### src/rtl/manual_digit_entry_if.sv
// Bus between the switch/button front end and the digit entry block.
// The master drives the switch and button inputs; the slave returns the buffer and entry results.
interface manual_digit_entry_if #(
   parameter int NUM_DIGITS = 4
);
   localparam int CW = $clog2(NUM_DIGITS + 1);

   logic [3:0]              d_manual;
   logic                    sw_enable;
   logic                    btn_enter;
   logic                    btn_clear;
   logic [4*NUM_DIGITS-1:0] digits;
   logic [CW-1:0]           digit_count;
   logic                    digit_strobe;
   logic                    overflow;
   logic                    entry_valid;
   logic [4*NUM_DIGITS-1:0] entry_value;
   logic [CW-1:0]           entry_len;
   logic                    busy;

   modport master (
      output d_manual, sw_enable, btn_enter, btn_clear,
      input  digits, digit_count, digit_strobe, overflow,
      input  entry_valid, entry_value, entry_len, busy
   );

   modport slave (
      input  d_manual, sw_enable, btn_enter, btn_clear,
      output digits, digit_count, digit_strobe, overflow,
      output entry_valid, entry_value, entry_len, busy
   );
endinterface

### src/rtl/manual_digit_entry.sv
// Debounces presses from the switch priority encoder and shifts each accepted digit into a
// calculator-style BCD buffer; enter hands the finished entry downstream, clear discards it.
module manual_digit_entry #(
   parameter int NUM_DIGITS    = 4,
   parameter int STABLE_CYCLES = 50000
) (
   input logic                   clk,
   input logic                   rst_n,
   manual_digit_entry_if.slave   bus
);
   localparam int CW    = $clog2(NUM_DIGITS + 1);
   localparam int CNT_W = $clog2(STABLE_CYCLES + 1);
   localparam int DW    = 4 * NUM_DIGITS;

   localparam logic [CNT_W-1:0] CNT_ZERO = {CNT_W{1'b0}};
   localparam logic [CNT_W-1:0] CNT_ONE  = CNT_W'(1);
   localparam logic [CNT_W-1:0] CNT_LAST = CNT_W'(STABLE_CYCLES - 1);
   localparam logic [CNT_W-1:0] CNT_MAX  = CNT_W'(STABLE_CYCLES);
   localparam logic [CW-1:0]    CNT_FULL = CW'(NUM_DIGITS);
   localparam logic [CW-1:0]    CW_ZERO  = {CW{1'b0}};
   localparam logic [DW-1:0]    DW_ZERO  = {DW{1'b0}};

   typedef enum logic [1:0] {
      S_IDLE     = 2'd0,
      S_DEBOUNCE = 2'd1,
      S_HELD     = 2'd2,
      S_RELEASE  = 2'd3
   } state_t;

   state_t           r_state;
   logic [CNT_W-1:0] r_cnt;
   logic [3:0]       r_cand;
   logic             r_busy;
   logic [DW-1:0]    r_digits;
   logic [CW-1:0]    r_count;
   logic             r_strobe;
   logic             r_overflow;
   logic             r_entry_valid;
   logic [DW-1:0]    r_entry_value;
   logic [CW-1:0]    r_entry_len;

   logic             w_match;
   logic             w_commit;
   logic             w_enter;
   logic [DW-1:0]    w_base_digits;
   logic [CW-1:0]    w_base_count;
   logic [DW+3:0]    w_shifted;
   logic             w_room;

   // Commit fires on the edge that samples the last required matching level.
   always_comb begin
      w_match  = bus.sw_enable && (bus.d_manual == r_cand);
      w_commit = (r_state == S_DEBOUNCE) && w_match && (r_cnt == CNT_LAST);
      w_enter  = bus.btn_enter && (r_count != CW_ZERO);
      if (w_enter) begin
         w_base_digits = DW_ZERO;
         w_base_count  = CW_ZERO;
      end else begin
         w_base_digits = r_digits;
         w_base_count  = r_count;
      end
      w_shifted = {w_base_digits, r_cand};
      w_room    = (w_base_count < CNT_FULL);
   end

   // Press/release debounce state machine; busy tracks the next state.
   always_ff @(posedge clk or negedge rst_n) begin
      if (!rst_n) begin
         r_state <= S_IDLE;
         r_cnt   <= CNT_ZERO;
         r_cand  <= 4'd0;
         r_busy  <= 1'b0;
      end else begin
         case (r_state)
            S_IDLE: begin
               if (bus.sw_enable) begin
                  r_state <= S_DEBOUNCE;
                  r_cand  <= bus.d_manual;
                  r_cnt   <= CNT_ONE;
                  r_busy  <= 1'b1;
               end else begin
                  r_cnt  <= CNT_ZERO;
                  r_busy <= 1'b0;
               end
            end
            S_DEBOUNCE: begin
               if (!w_match) begin
                  r_state <= S_IDLE;
                  r_cnt   <= CNT_ZERO;
                  r_busy  <= 1'b0;
               end else begin
                  if (r_cnt != CNT_MAX) begin
                     r_cnt <= r_cnt + CNT_ONE;
                  end
                  if (w_commit) begin
                     r_state <= S_HELD;
                  end
               end
            end
            S_HELD: begin
               // Digit changes while held are ignored until a full release.
               if (!bus.sw_enable) begin
                  r_state <= S_RELEASE;
                  r_cnt   <= CNT_ONE;
               end
            end
            S_RELEASE: begin
               if (bus.sw_enable) begin
                  r_state <= S_HELD;
               end else if (r_cnt == CNT_LAST) begin
                  r_state <= S_IDLE;
                  r_cnt   <= CNT_ZERO;
                  r_busy  <= 1'b0;
               end else if (r_cnt != CNT_MAX) begin
                  r_cnt <= r_cnt + CNT_ONE;
               end
            end
            default: begin
               r_state <= S_IDLE;
               r_cnt   <= CNT_ZERO;
               r_busy  <= 1'b0;
            end
         endcase
      end
   end

   // Entry buffer: clear beats enter and commit; a commit lands in the buffer enter just emptied.
   always_ff @(posedge clk or negedge rst_n) begin
      if (!rst_n) begin
         r_digits      <= DW_ZERO;
         r_count       <= CW_ZERO;
         r_strobe      <= 1'b0;
         r_overflow    <= 1'b0;
         r_entry_valid <= 1'b0;
         r_entry_value <= DW_ZERO;
         r_entry_len   <= CW_ZERO;
      end else begin
         r_strobe      <= 1'b0;
         r_overflow    <= 1'b0;
         r_entry_valid <= 1'b0;
         if (bus.btn_clear) begin
            r_digits <= DW_ZERO;
            r_count  <= CW_ZERO;
         end else begin
            if (w_enter) begin
               r_entry_value <= r_digits;
               r_entry_len   <= r_count;
               r_entry_valid <= 1'b1;
            end
            if (w_commit && w_room) begin
               r_digits <= w_shifted[DW-1:0];
               r_count  <= w_base_count + CW'(1);
               r_strobe <= 1'b1;
            end else begin
               r_digits <= w_base_digits;
               r_count  <= w_base_count;
               if (w_commit) begin
                  r_overflow <= 1'b1;
               end
            end
         end
      end
   end

   assign bus.digits       = r_digits;
   assign bus.digit_count  = r_count;
   assign bus.digit_strobe = r_strobe;
   assign bus.overflow     = r_overflow;
   assign bus.entry_valid  = r_entry_valid;
   assign bus.entry_value  = r_entry_value;
   assign bus.entry_len    = r_entry_len;
   assign bus.busy         = r_busy;
endmodule

### src/flat_wrapper.sv
// flat-port wrapper written by rule: the top's interface ports become plain ports
module manual_digit_entry_flat 
#(
   parameter int NUM_DIGITS    = 4,
   parameter int STABLE_CYCLES = 50000
)
  (clk, rst_n, bus_d_manual, bus_sw_enable, bus_btn_enter, bus_btn_clear, bus_digits, bus_digit_count, bus_digit_strobe, bus_overflow, bus_entry_valid, bus_entry_value, bus_entry_len, bus_busy);
  manual_digit_entry_if #(.NUM_DIGITS(NUM_DIGITS)) bus_i ();
  input logic clk;
  input logic rst_n;
  input wire logic [$bits(bus_i.d_manual)-1:0] bus_d_manual;
  input wire logic [$bits(bus_i.sw_enable)-1:0] bus_sw_enable;
  input wire logic [$bits(bus_i.btn_enter)-1:0] bus_btn_enter;
  input wire logic [$bits(bus_i.btn_clear)-1:0] bus_btn_clear;
  output wire logic [$bits(bus_i.digits)-1:0] bus_digits;
  output wire logic [$bits(bus_i.digit_count)-1:0] bus_digit_count;
  output wire logic [$bits(bus_i.digit_strobe)-1:0] bus_digit_strobe;
  output wire logic [$bits(bus_i.overflow)-1:0] bus_overflow;
  output wire logic [$bits(bus_i.entry_valid)-1:0] bus_entry_valid;
  output wire logic [$bits(bus_i.entry_value)-1:0] bus_entry_value;
  output wire logic [$bits(bus_i.entry_len)-1:0] bus_entry_len;
  output wire logic [$bits(bus_i.busy)-1:0] bus_busy;
  assign bus_i.d_manual = bus_d_manual;
  assign bus_i.sw_enable = bus_sw_enable;
  assign bus_i.btn_enter = bus_btn_enter;
  assign bus_i.btn_clear = bus_btn_clear;
  assign bus_digits = bus_i.digits;
  assign bus_digit_count = bus_i.digit_count;
  assign bus_digit_strobe = bus_i.digit_strobe;
  assign bus_overflow = bus_i.overflow;
  assign bus_entry_valid = bus_i.entry_valid;
  assign bus_entry_value = bus_i.entry_value;
  assign bus_entry_len = bus_i.entry_len;
  assign bus_busy = bus_i.busy;
  manual_digit_entry #(.NUM_DIGITS(NUM_DIGITS), .STABLE_CYCLES(STABLE_CYCLES)) u_core (.clk(clk), .rst_n(rst_n), .bus(bus_i));
endmodule
### config.mk
export PLATFORM = asap7
export DESIGN_NAME = manual_digit_entry_flat
export DESIGN_NICKNAME = d
export VERILOG_FILES = /design/src/rtl/manual_digit_entry_if.sv /design/src/rtl/manual_digit_entry.sv /design/src/flat_wrapper.sv
export SDC_FILE = /design/constraint.sdc
export NUM_CORES = 1
export LEC_CHECK = 0
export BUFFER_PORTS_ARGS = -buffer_cell BUFx4_ASAP7_75t_R
export CORE_ASPECT_RATIO = 0.9
export CORE_MARGIN = 1
export CORE_UTILIZATION = 40
export CORNER = BC
export CTS_CLUSTER_DIAMETER = 50
export CTS_CLUSTER_SIZE = 24
export DETAILED_ROUTE_END_ITERATION = 8
export GPL_TIMING_DRIVEN = 0
export HOLD_SLACK_MARGIN = 2.0
export PLACE_DENSITY = 0.61
export SYNTH_ARGS = -nofsm -noshare
export SYNTH_HDL_FRONTEND = slang
export SYNTH_SLANG_ARGS = --single-unit
### constraint.sdc
# times in ps, capacitances in fF
create_clock -name clk -period 230 [get_ports clk]
set_input_delay 0 -clock clk [delete_from_list [all_inputs] [get_ports clk]]
set_output_delay 0 -clock clk [all_outputs]
set_load 3 [all_outputs]
==> metrics.yaml, run 1 <==
clk_path_buf_depth: 2
min_path_type: "input pin to asynchronous set/reset pin"
synth_flop_cell: "DFFASRHQNx1"
post-route-period-util_pct: 98.36
wl_per_cell_um: 1.741
criticalPathCategory: "flop to flop"
clk_latency_ps: 46
yosys.area.top_type: "DFFASRHQNx1"
synthCells: 323
track_usage_pct: 7.263
seq_power_share_pct: 39.3
htree_num_levels: 3
synthArstFlopShare_pct: 100.0
slowest_delay_ps: 47
dp_cells: 508
cp-end-kind: "flop"
critPathSlowestCell: "DFFASRHQNx1"
m3_length_um: 433
syn_area_um2: 47.47
synth_top_area_share_pct: 51.11
pwr_density_cell_mw_per_mm2: 12610
gp_congestion: 0.5253
synth-seq-cells: 64
finish.net_count: 483
startpoint_type: "flop"
r2r_setup_slack_ps: 4
cts_root_buffer: "BUFx4"
cts_tree: "built"
cts_made_buffers: 9
setup_viol: 0
layout-drive-gt1-share_pct: 40.08
instances_no_fill: 553
dieWidth_um: 13.48
grt_max_degree: 65
p_comb_share_pct: 19.5
seq_area_frac_synth_pct: 51.11
rsz0062_at_grt: "no"
ys_warn_count: 1
path_clk_slew_ps: 16
grt_pass1_vias: 3139
diodes: 0
rows: 37
avgSynthCellArea_um2: 0.1470
pin_count: 51
finalWorstSetupSlack_ps: 3.773
cp.required_ps: 272
fp.dieH_um: 12.34
drt-total-wl_um: 963
ir_worst_vdd_mv: 3.330
hold_violations: 0
fin_setup_tns_ps: 0
synth_cell_types: 32
m2_length_um: 412
coreArea_um2: 114.4
cts_sinks: 64
mostFrequentLayoutCells: "DFFASRHQNx1 (64), TIEHIx1 (64), INVx1 (59)"
arrival_ps: 268
viasPerCell: 6.335
clock-skew-final_ps: 2.873
clkPwrFrac_pct: 41.1
crit_family: "simple AND/OR/NAND/NOR gates"
worstPathCellList: "OR2x2 > OR5x1 > OR3x2 > OR3x2 > BUFx6f > AO32x1"
hpwl_um: 677.7
drtPass1Iterations: 3
drtAntennaViolNets: 0
drt_iter0_markers: 122
power_leakage_nw: 31.00
via_count: 3503
grt_pass1_wl_um: 1530
cellInternalPower_mw: 0.5246
path_max_fanout: 10
status: "finished clean"
worstMarginPinSlew_ps: 283.5
fill_cells: 660
drv_cap: 0
power_switching_mw: 0.2476
initial_core_util_pct: 41.51
syn_to_final_growth_pct: 28.99
fmax_mhz: 4420
cpMostUsedCell: "OR3x2"
dieArea_um2: 166.3
period_minus_slack_ps: 226.2
overflow: 0
wl_m4_um: 78
p_sw_share_pct: 32.06
ys_top_cells_by_area: "DFFASRHQNx1 (51%), OA21x2 (6.0%), INVx1 (5.4%)"
path_buf_inv: 1
remaining_drc_errors: 0
placement.io_buffers: 48
dp_slack_ps: 0.7735
relSlewSlack_pct: 11.42
drv_slew: 0
-- what timing repair did --
item                                   CTS  global route
hold buffers                            25             0
endpoints found under the hold margin   80             0
pin swaps                                0             2
setup buffers                            2             2
gates resized for setup                  0             1
setup endpoints to repair               12            12
-- worst paths after layout --
path | from | endpoint | depth (start not counted)
min reg2reg | u_core.bus.busy$_DFFE_PN0P_ | u_core.bus.busy$_DFFE_PN0P_ | 2
max | u_core.r_cnt[9]$_DFFE_PN0P_ | u_core.bus.digits[3]$_DFF_PN0_ | 6
min in group clk | bus_sw_enable | u_core.r_state[0]$_DFFE_PN0P_ | 4
min | rst_n | u_core.r_cnt[2]$_DFFE_PN0P_ | 3
max reg2reg | u_core.r_cnt[9]$_DFFE_PN0P_ | u_core.bus.digits[3]$_DFF_PN0_ | 6
max in group asynchronous | rst_n | u_core.r_cnt[13]$_DFFE_PN0P_ | 3
-- logic make-up (layout without fill, tap and decap cells) --
kind of cell | count (synthesis) | in the layout | share of synthesized area [%]
AO/OA/AOI/OAI | 79 | 79 | 18.77
XOR/XNOR | 10 | 10 | 3.378
buffers and inverters | 76 | 169 | 8.170
AND/OR/NAND/NOR | 93 | 93 | 18.49
other | 1 | 64 | 0.09214
flip-flops | 64 | 64 | 51.11
-- power groups by stage --
stage                     Sequential, mW  Combinational (mW)  Clock [mW]
after floorplan                    0.309              0.0923           0
after detailed placement           0.311               0.138           0
final                              0.304               0.151       0.318
after global placement             0.311               0.138           0
after CTS                          0.304               0.150       0.321
after global routing               0.305               0.159       0.334
-- worst register-to-register path, delay by kind of cell (launching register included) --
family | cells | stage delay, ps
buf+inv | 1 | 19
flops | 1 | 47
simple gates | 4 | 134
compound gates | 1 | 22
-- stage by stage --
stage	hold slack (ps)	area, um^2	total power [mW]	utilization (%)
6_report	0.5269	61.24	0.7722	53.54
5_1_grt	2.958	61.24	0.7972	53.54
4_1_cts	3.439	61.00	0.7747	53.34
3_5_place_dp	21.54	57.28	0.4492	50.09
3_3_place_gp	21.27	57.28	0.4481	50.09
2_1_floorplan	-16.90	50.23	0.4017	-
-- area by class of cell --
cell class	count	area [um^2]	area share (%)
flip-flops and latches	64	24.26	39.62
inverters	60	2.639	4.310
plain buffers	16	1.239	2.024
well taps	74	2.158	3.524
multi-input cells	182	19.35	31.60
tie cells	64	2.799	4.571
clock inverters	4	0.3208	0.5238
clock buffers	12	1.400	2.286
repair buffers	77	7.071	11.55
-- sequential cells by signal, indices dropped and copies added (netlist names) --
| name | flops |
|---|---|
| u_core.bus.digits | 16 |
| u_core.bus.entry_value | 16 |
| u_core.r_cnt | 16 |
| u_core.r_cand | 4 |
| u_core.bus.digit_count | 3 |
| u_core.bus.entry_len | 3 |
| u_core.r_state | 2 |
| u_core.bus.busy | 1 |
| u_core.bus.digit_strobe | 1 |
| u_core.bus.entry_valid | 1 |
| u_core.bus.overflow | 1 |
-- Yosys cell counts, drive strengths merged (2+ instances only) --
master	number
AND4	4
XNOR2	9
AO221	2
NOR3	2
DFFASRHQN	64
AOI21	3
AO32	16
OR5	6
OR3	12
AND5	3
OR2	24
OA211	10
AND2	4
AND3	5
NAND2	9
AO21	11
OA21	28
INV	60
OAI21	5
BUF	16
NOR2	18
OR4	5
-- metal layers --
metal | part of all wire [%] | track usage [%]
M3 | 45 | 12.99
M7 | 0 | 0
M5 | 3.9 | 3.016
M6 | 0 | 0
M2 | 43 | 18.18
M4 | 8.1 | 1.835
Power figures use the tool's default switching activity.
==> run 2: changes to the inputs <==
--- a/config.mk
+++ b/config.mk
@@ -8,14 +8,14 @@
 export BUFFER_PORTS_ARGS = -buffer_cell BUFx4_ASAP7_75t_R
 export CORE_ASPECT_RATIO = 0.9
 export CORE_MARGIN = 1
-export CORE_UTILIZATION = 40
+export CORE_UTILIZATION = 58
 export CORNER = BC
 export CTS_CLUSTER_DIAMETER = 50
 export CTS_CLUSTER_SIZE = 24
 export DETAILED_ROUTE_END_ITERATION = 8
 export GPL_TIMING_DRIVEN = 0
 export HOLD_SLACK_MARGIN = 2.0
-export PLACE_DENSITY = 0.61
+export PLACE_DENSITY = 0.82
 export SYNTH_ARGS = -nofsm -noshare
 export SYNTH_HDL_FRONTEND = slang
 export SYNTH_SLANG_ARGS = --single-unit
==> run 2 against run 1 <==
- die area decreased by 27%
- sequential cell count unchanged
- combinational power about the same
- via count is 5.2% higher
- final area rose by 0.19%
- maximum frequency increased by 1.7%
- count of clock-buffer cells in the layout increased by 2
- register-to-register slack improved by 4 ps
==> metrics.yaml, run 2 (synthesis gave the netlist of run 1 again) <==
dieArea_um2: 122.1  # -27%
relSlewSlack_pct: 25.13  # +14 points
placement.io_buffers: 48  # unchanged
reg2reg_to: "u_core.bus.digits[4]$_DFF_PN0_"
grt_pass1_wl_um: 1534  # +0.26%
r2r_start: "u_core.r_cnt[9]$_DFFE_PN0P_"
remaining_drc_errors: 0  # unchanged
path_buf_inv: 1  # unchanged
pwr_density_cell_mw_per_mm2: 12930  # +2.5%
clock-skew-final_ps: 4.258  # +1.386 ps
grt_max_degree: 65  # unchanged
initial_core_util_pct: 59.68  # +18 points
syn_to_final_growth_pct: 29.24
viasPerCell: 6.763  # +6.8%
startpoint_type: "flop"
drt-total-wl_um: 944  # -2.0%
drtAntennaViolNets: 0  # unchanged
power_leakage_nw: 31.86  # +2.8%
ir_worst_vdd_mv: 4.301  # +29%
rows: 31  # -16%
cts_sinks: 64  # unchanged
clk_latency_ps: 46  # about the same
fin_setup_tns_ps: 0  # unchanged
worstMarginPinSlew_ps: 239.6  # -43.88 ps
overflow: 0  # unchanged
gp_congestion: 0.5617  # +6.9%
dpl-instance-area_um2: 56.93  # -0.61%
grt_pass1_vias: 3244  # +3.3%
slowest_delay_ps: 49  # +3 ps
pin_count: 51  # unchanged
r2r_setup_slack_ps: 8  # +4 ps
holdPathEnd: "u_core.r_state[0]$_DFFE_PN0P_"
critPathSlowestCell: "DFFASRHQNx1"
hpwl_um: 668.8  # -1.3%
htree_num_levels: 3  # unchanged
worstPathCellList: "OR2x2 > OR5x1 > NOR3x1 > AND4x1 > BUFx3 > AO32x1"
dieWidth_um: 11.54  # -14%
drt_iter0_markers: 131  # +7.4%
hold_violations: 0  # unchanged
cts_tree: "built"
finish.net_count: 487  # +0.83%
fmax_mhz: 4497  # +1.7%
ff2ff_path_depth: 6  # unchanged
fp.dieH_um: 10.58  # -14%
crit_family: "simple AND/OR/NAND/NOR gates"
criticalPathCategory: "flop to flop"
drtPass1Iterations: 4  # +1
track_usage_pct: 9.637  # +2.4 points
postLayoutCellArea_um2: 61.35  # +0.19%
wl_per_cell_um: 1.732  # -0.53%
cts_made_buffers: 9  # unchanged
finalWorstSetupSlack_ps: 7.647  # +3.873 ps
coreArea_um2: 79.55  # -30%
final_util_pct: 77.13  # +24 points
cts_root_buffer: "BUFx2"
path_clk_slew_ps: 26  # +9 ps
drv_slew: 0  # unchanged
fill_cells: 399  # -40%
dp_slack_ps: 2.564  # +1.790 ps
hold_start: "bus_sw_enable"
dp_cells: 496  # -2.4%
arrival_ps: 254  # -14 ps
mostFrequentLayoutCells: "DFFASRHQNx1 (64), TIEHIx1 (64), INVx1 (59)"
path_max_fanout: 10  # unchanged
layout-drive-gt1-share_pct: 40.37  # +0.29 points
period_minus_slack_ps: 222.4  # -3.873 ps
instances_no_fill: 545  # -1.4%
cp.required_ps: 262  # -10 ps
cp-end-kind: "flop"
via_count: 3686  # +5.2%
setup_viol: 0  # unchanged
drv_cap: 0  # unchanged
status: "finished clean"
min_path_type: "input pin to flop"
diodes: 0  # unchanged
min_path_cells: 4
rsz0062_at_grt: "no"
clk_path_buf_depth: 2  # unchanged
post-route-period-util_pct: 96.68  # -1.7 points
==> run 2: how the worst max path moves through the flow <==
stage,start,endpoint,slack (ps),cells past startpoint
final,u_core.r_cnt[9]$_DFFE_PN0P_,u_core.bus.digits[4]$_DFF_PN0_,8,6
after global routing,u_core.r_cnt[9]$_DFFE_PN0P_,u_core.bus.digits[10]$_DFF_PN0_,2,6
after CTS,u_core.r_cnt[9]$_DFFE_PN0P_,u_core.bus.digits[4]$_DFF_PN0_,2,6
after detailed placement,u_core.r_cnt[6]$_DFFE_PN0P_,u_core.bus.digits[4]$_DFF_PN0_,3,6
after global placement,u_core.r_cnt[6]$_DFFE_PN0P_,u_core.bus.digits[6]$_DFF_PN0_,4,6
after floorplan,u_core.r_cnt[6]$_DFFE_PN0P_,u_core.bus.digits[10]$_DFF_PN0_,16,6
==> run 2: tightest hold or removal path: stages <==
cell	delay, ps
BUFx2	10
BUFx2	19
AO21x1	17
OA21x2	16
==> run 2: where the power goes <==
group          internal, mW  switching (mW)  leakage [nW]  total, mW
registers             0.290          0.0130          6.72      0.303
clock network         0.181           0.159          1.49      0.340
logic                0.0763          0.0744          23.6      0.151
==> run 2: repair_timing <==
item                                    4_1_cts  5_1_grt
hold buffers                                 24        0
setup buffers                                 2        7
hold endpoints to repair                     80        0
pin swaps                                     0        5
resized for setup                             0        2
endpoints found under the setup margin        9       12
==> run 2: layout make-up <==
| cell class | count | area, um^2 | share of cell area, % |
|---|---|---|---|
| Tap cell | 62 | 1.808 | 2.947 |
| Sequential cell | 64 | 24.26 | 39.54 |
| Timing Repair Buffer | 81 | 7.436 | 12.12 |
| Buffer | 16 | 1.254 | 2.044 |
| Clock inverter | 2 | 0.1895 | 0.3089 |
| Tie cell | 64 | 2.799 | 4.563 |
| Multi-Input combinational cell | 182 | 19.29 | 31.44 |
| Clock buffer | 14 | 1.662 | 2.709 |
| Inverter | 60 | 2.654 | 4.325 |
==> run 2: routing by layer <==
layer	up-vias	track usage (%)	share of wire (%)	wire length, um
M5	0	2.598	2.4	23
M1	1335	-	-	-
M3	325	19.02	49	463
M7	-	0	0	0
M4	36	2.315	13	118
M6	0	0	0	0
M2	1990	23.23	36	337
==> run 2: stage by stage <==
step / total power, mW / hold slack [ps]
after floorplan: 0.4017 / -16.90
after global placement: 0.4470 / 21.29
after detailed placement: 0.4491 / 21.47
after CTS: 0.7924 / 3.616
after global routing: 0.8137 / 4.436
final: 0.7933 / 4.144
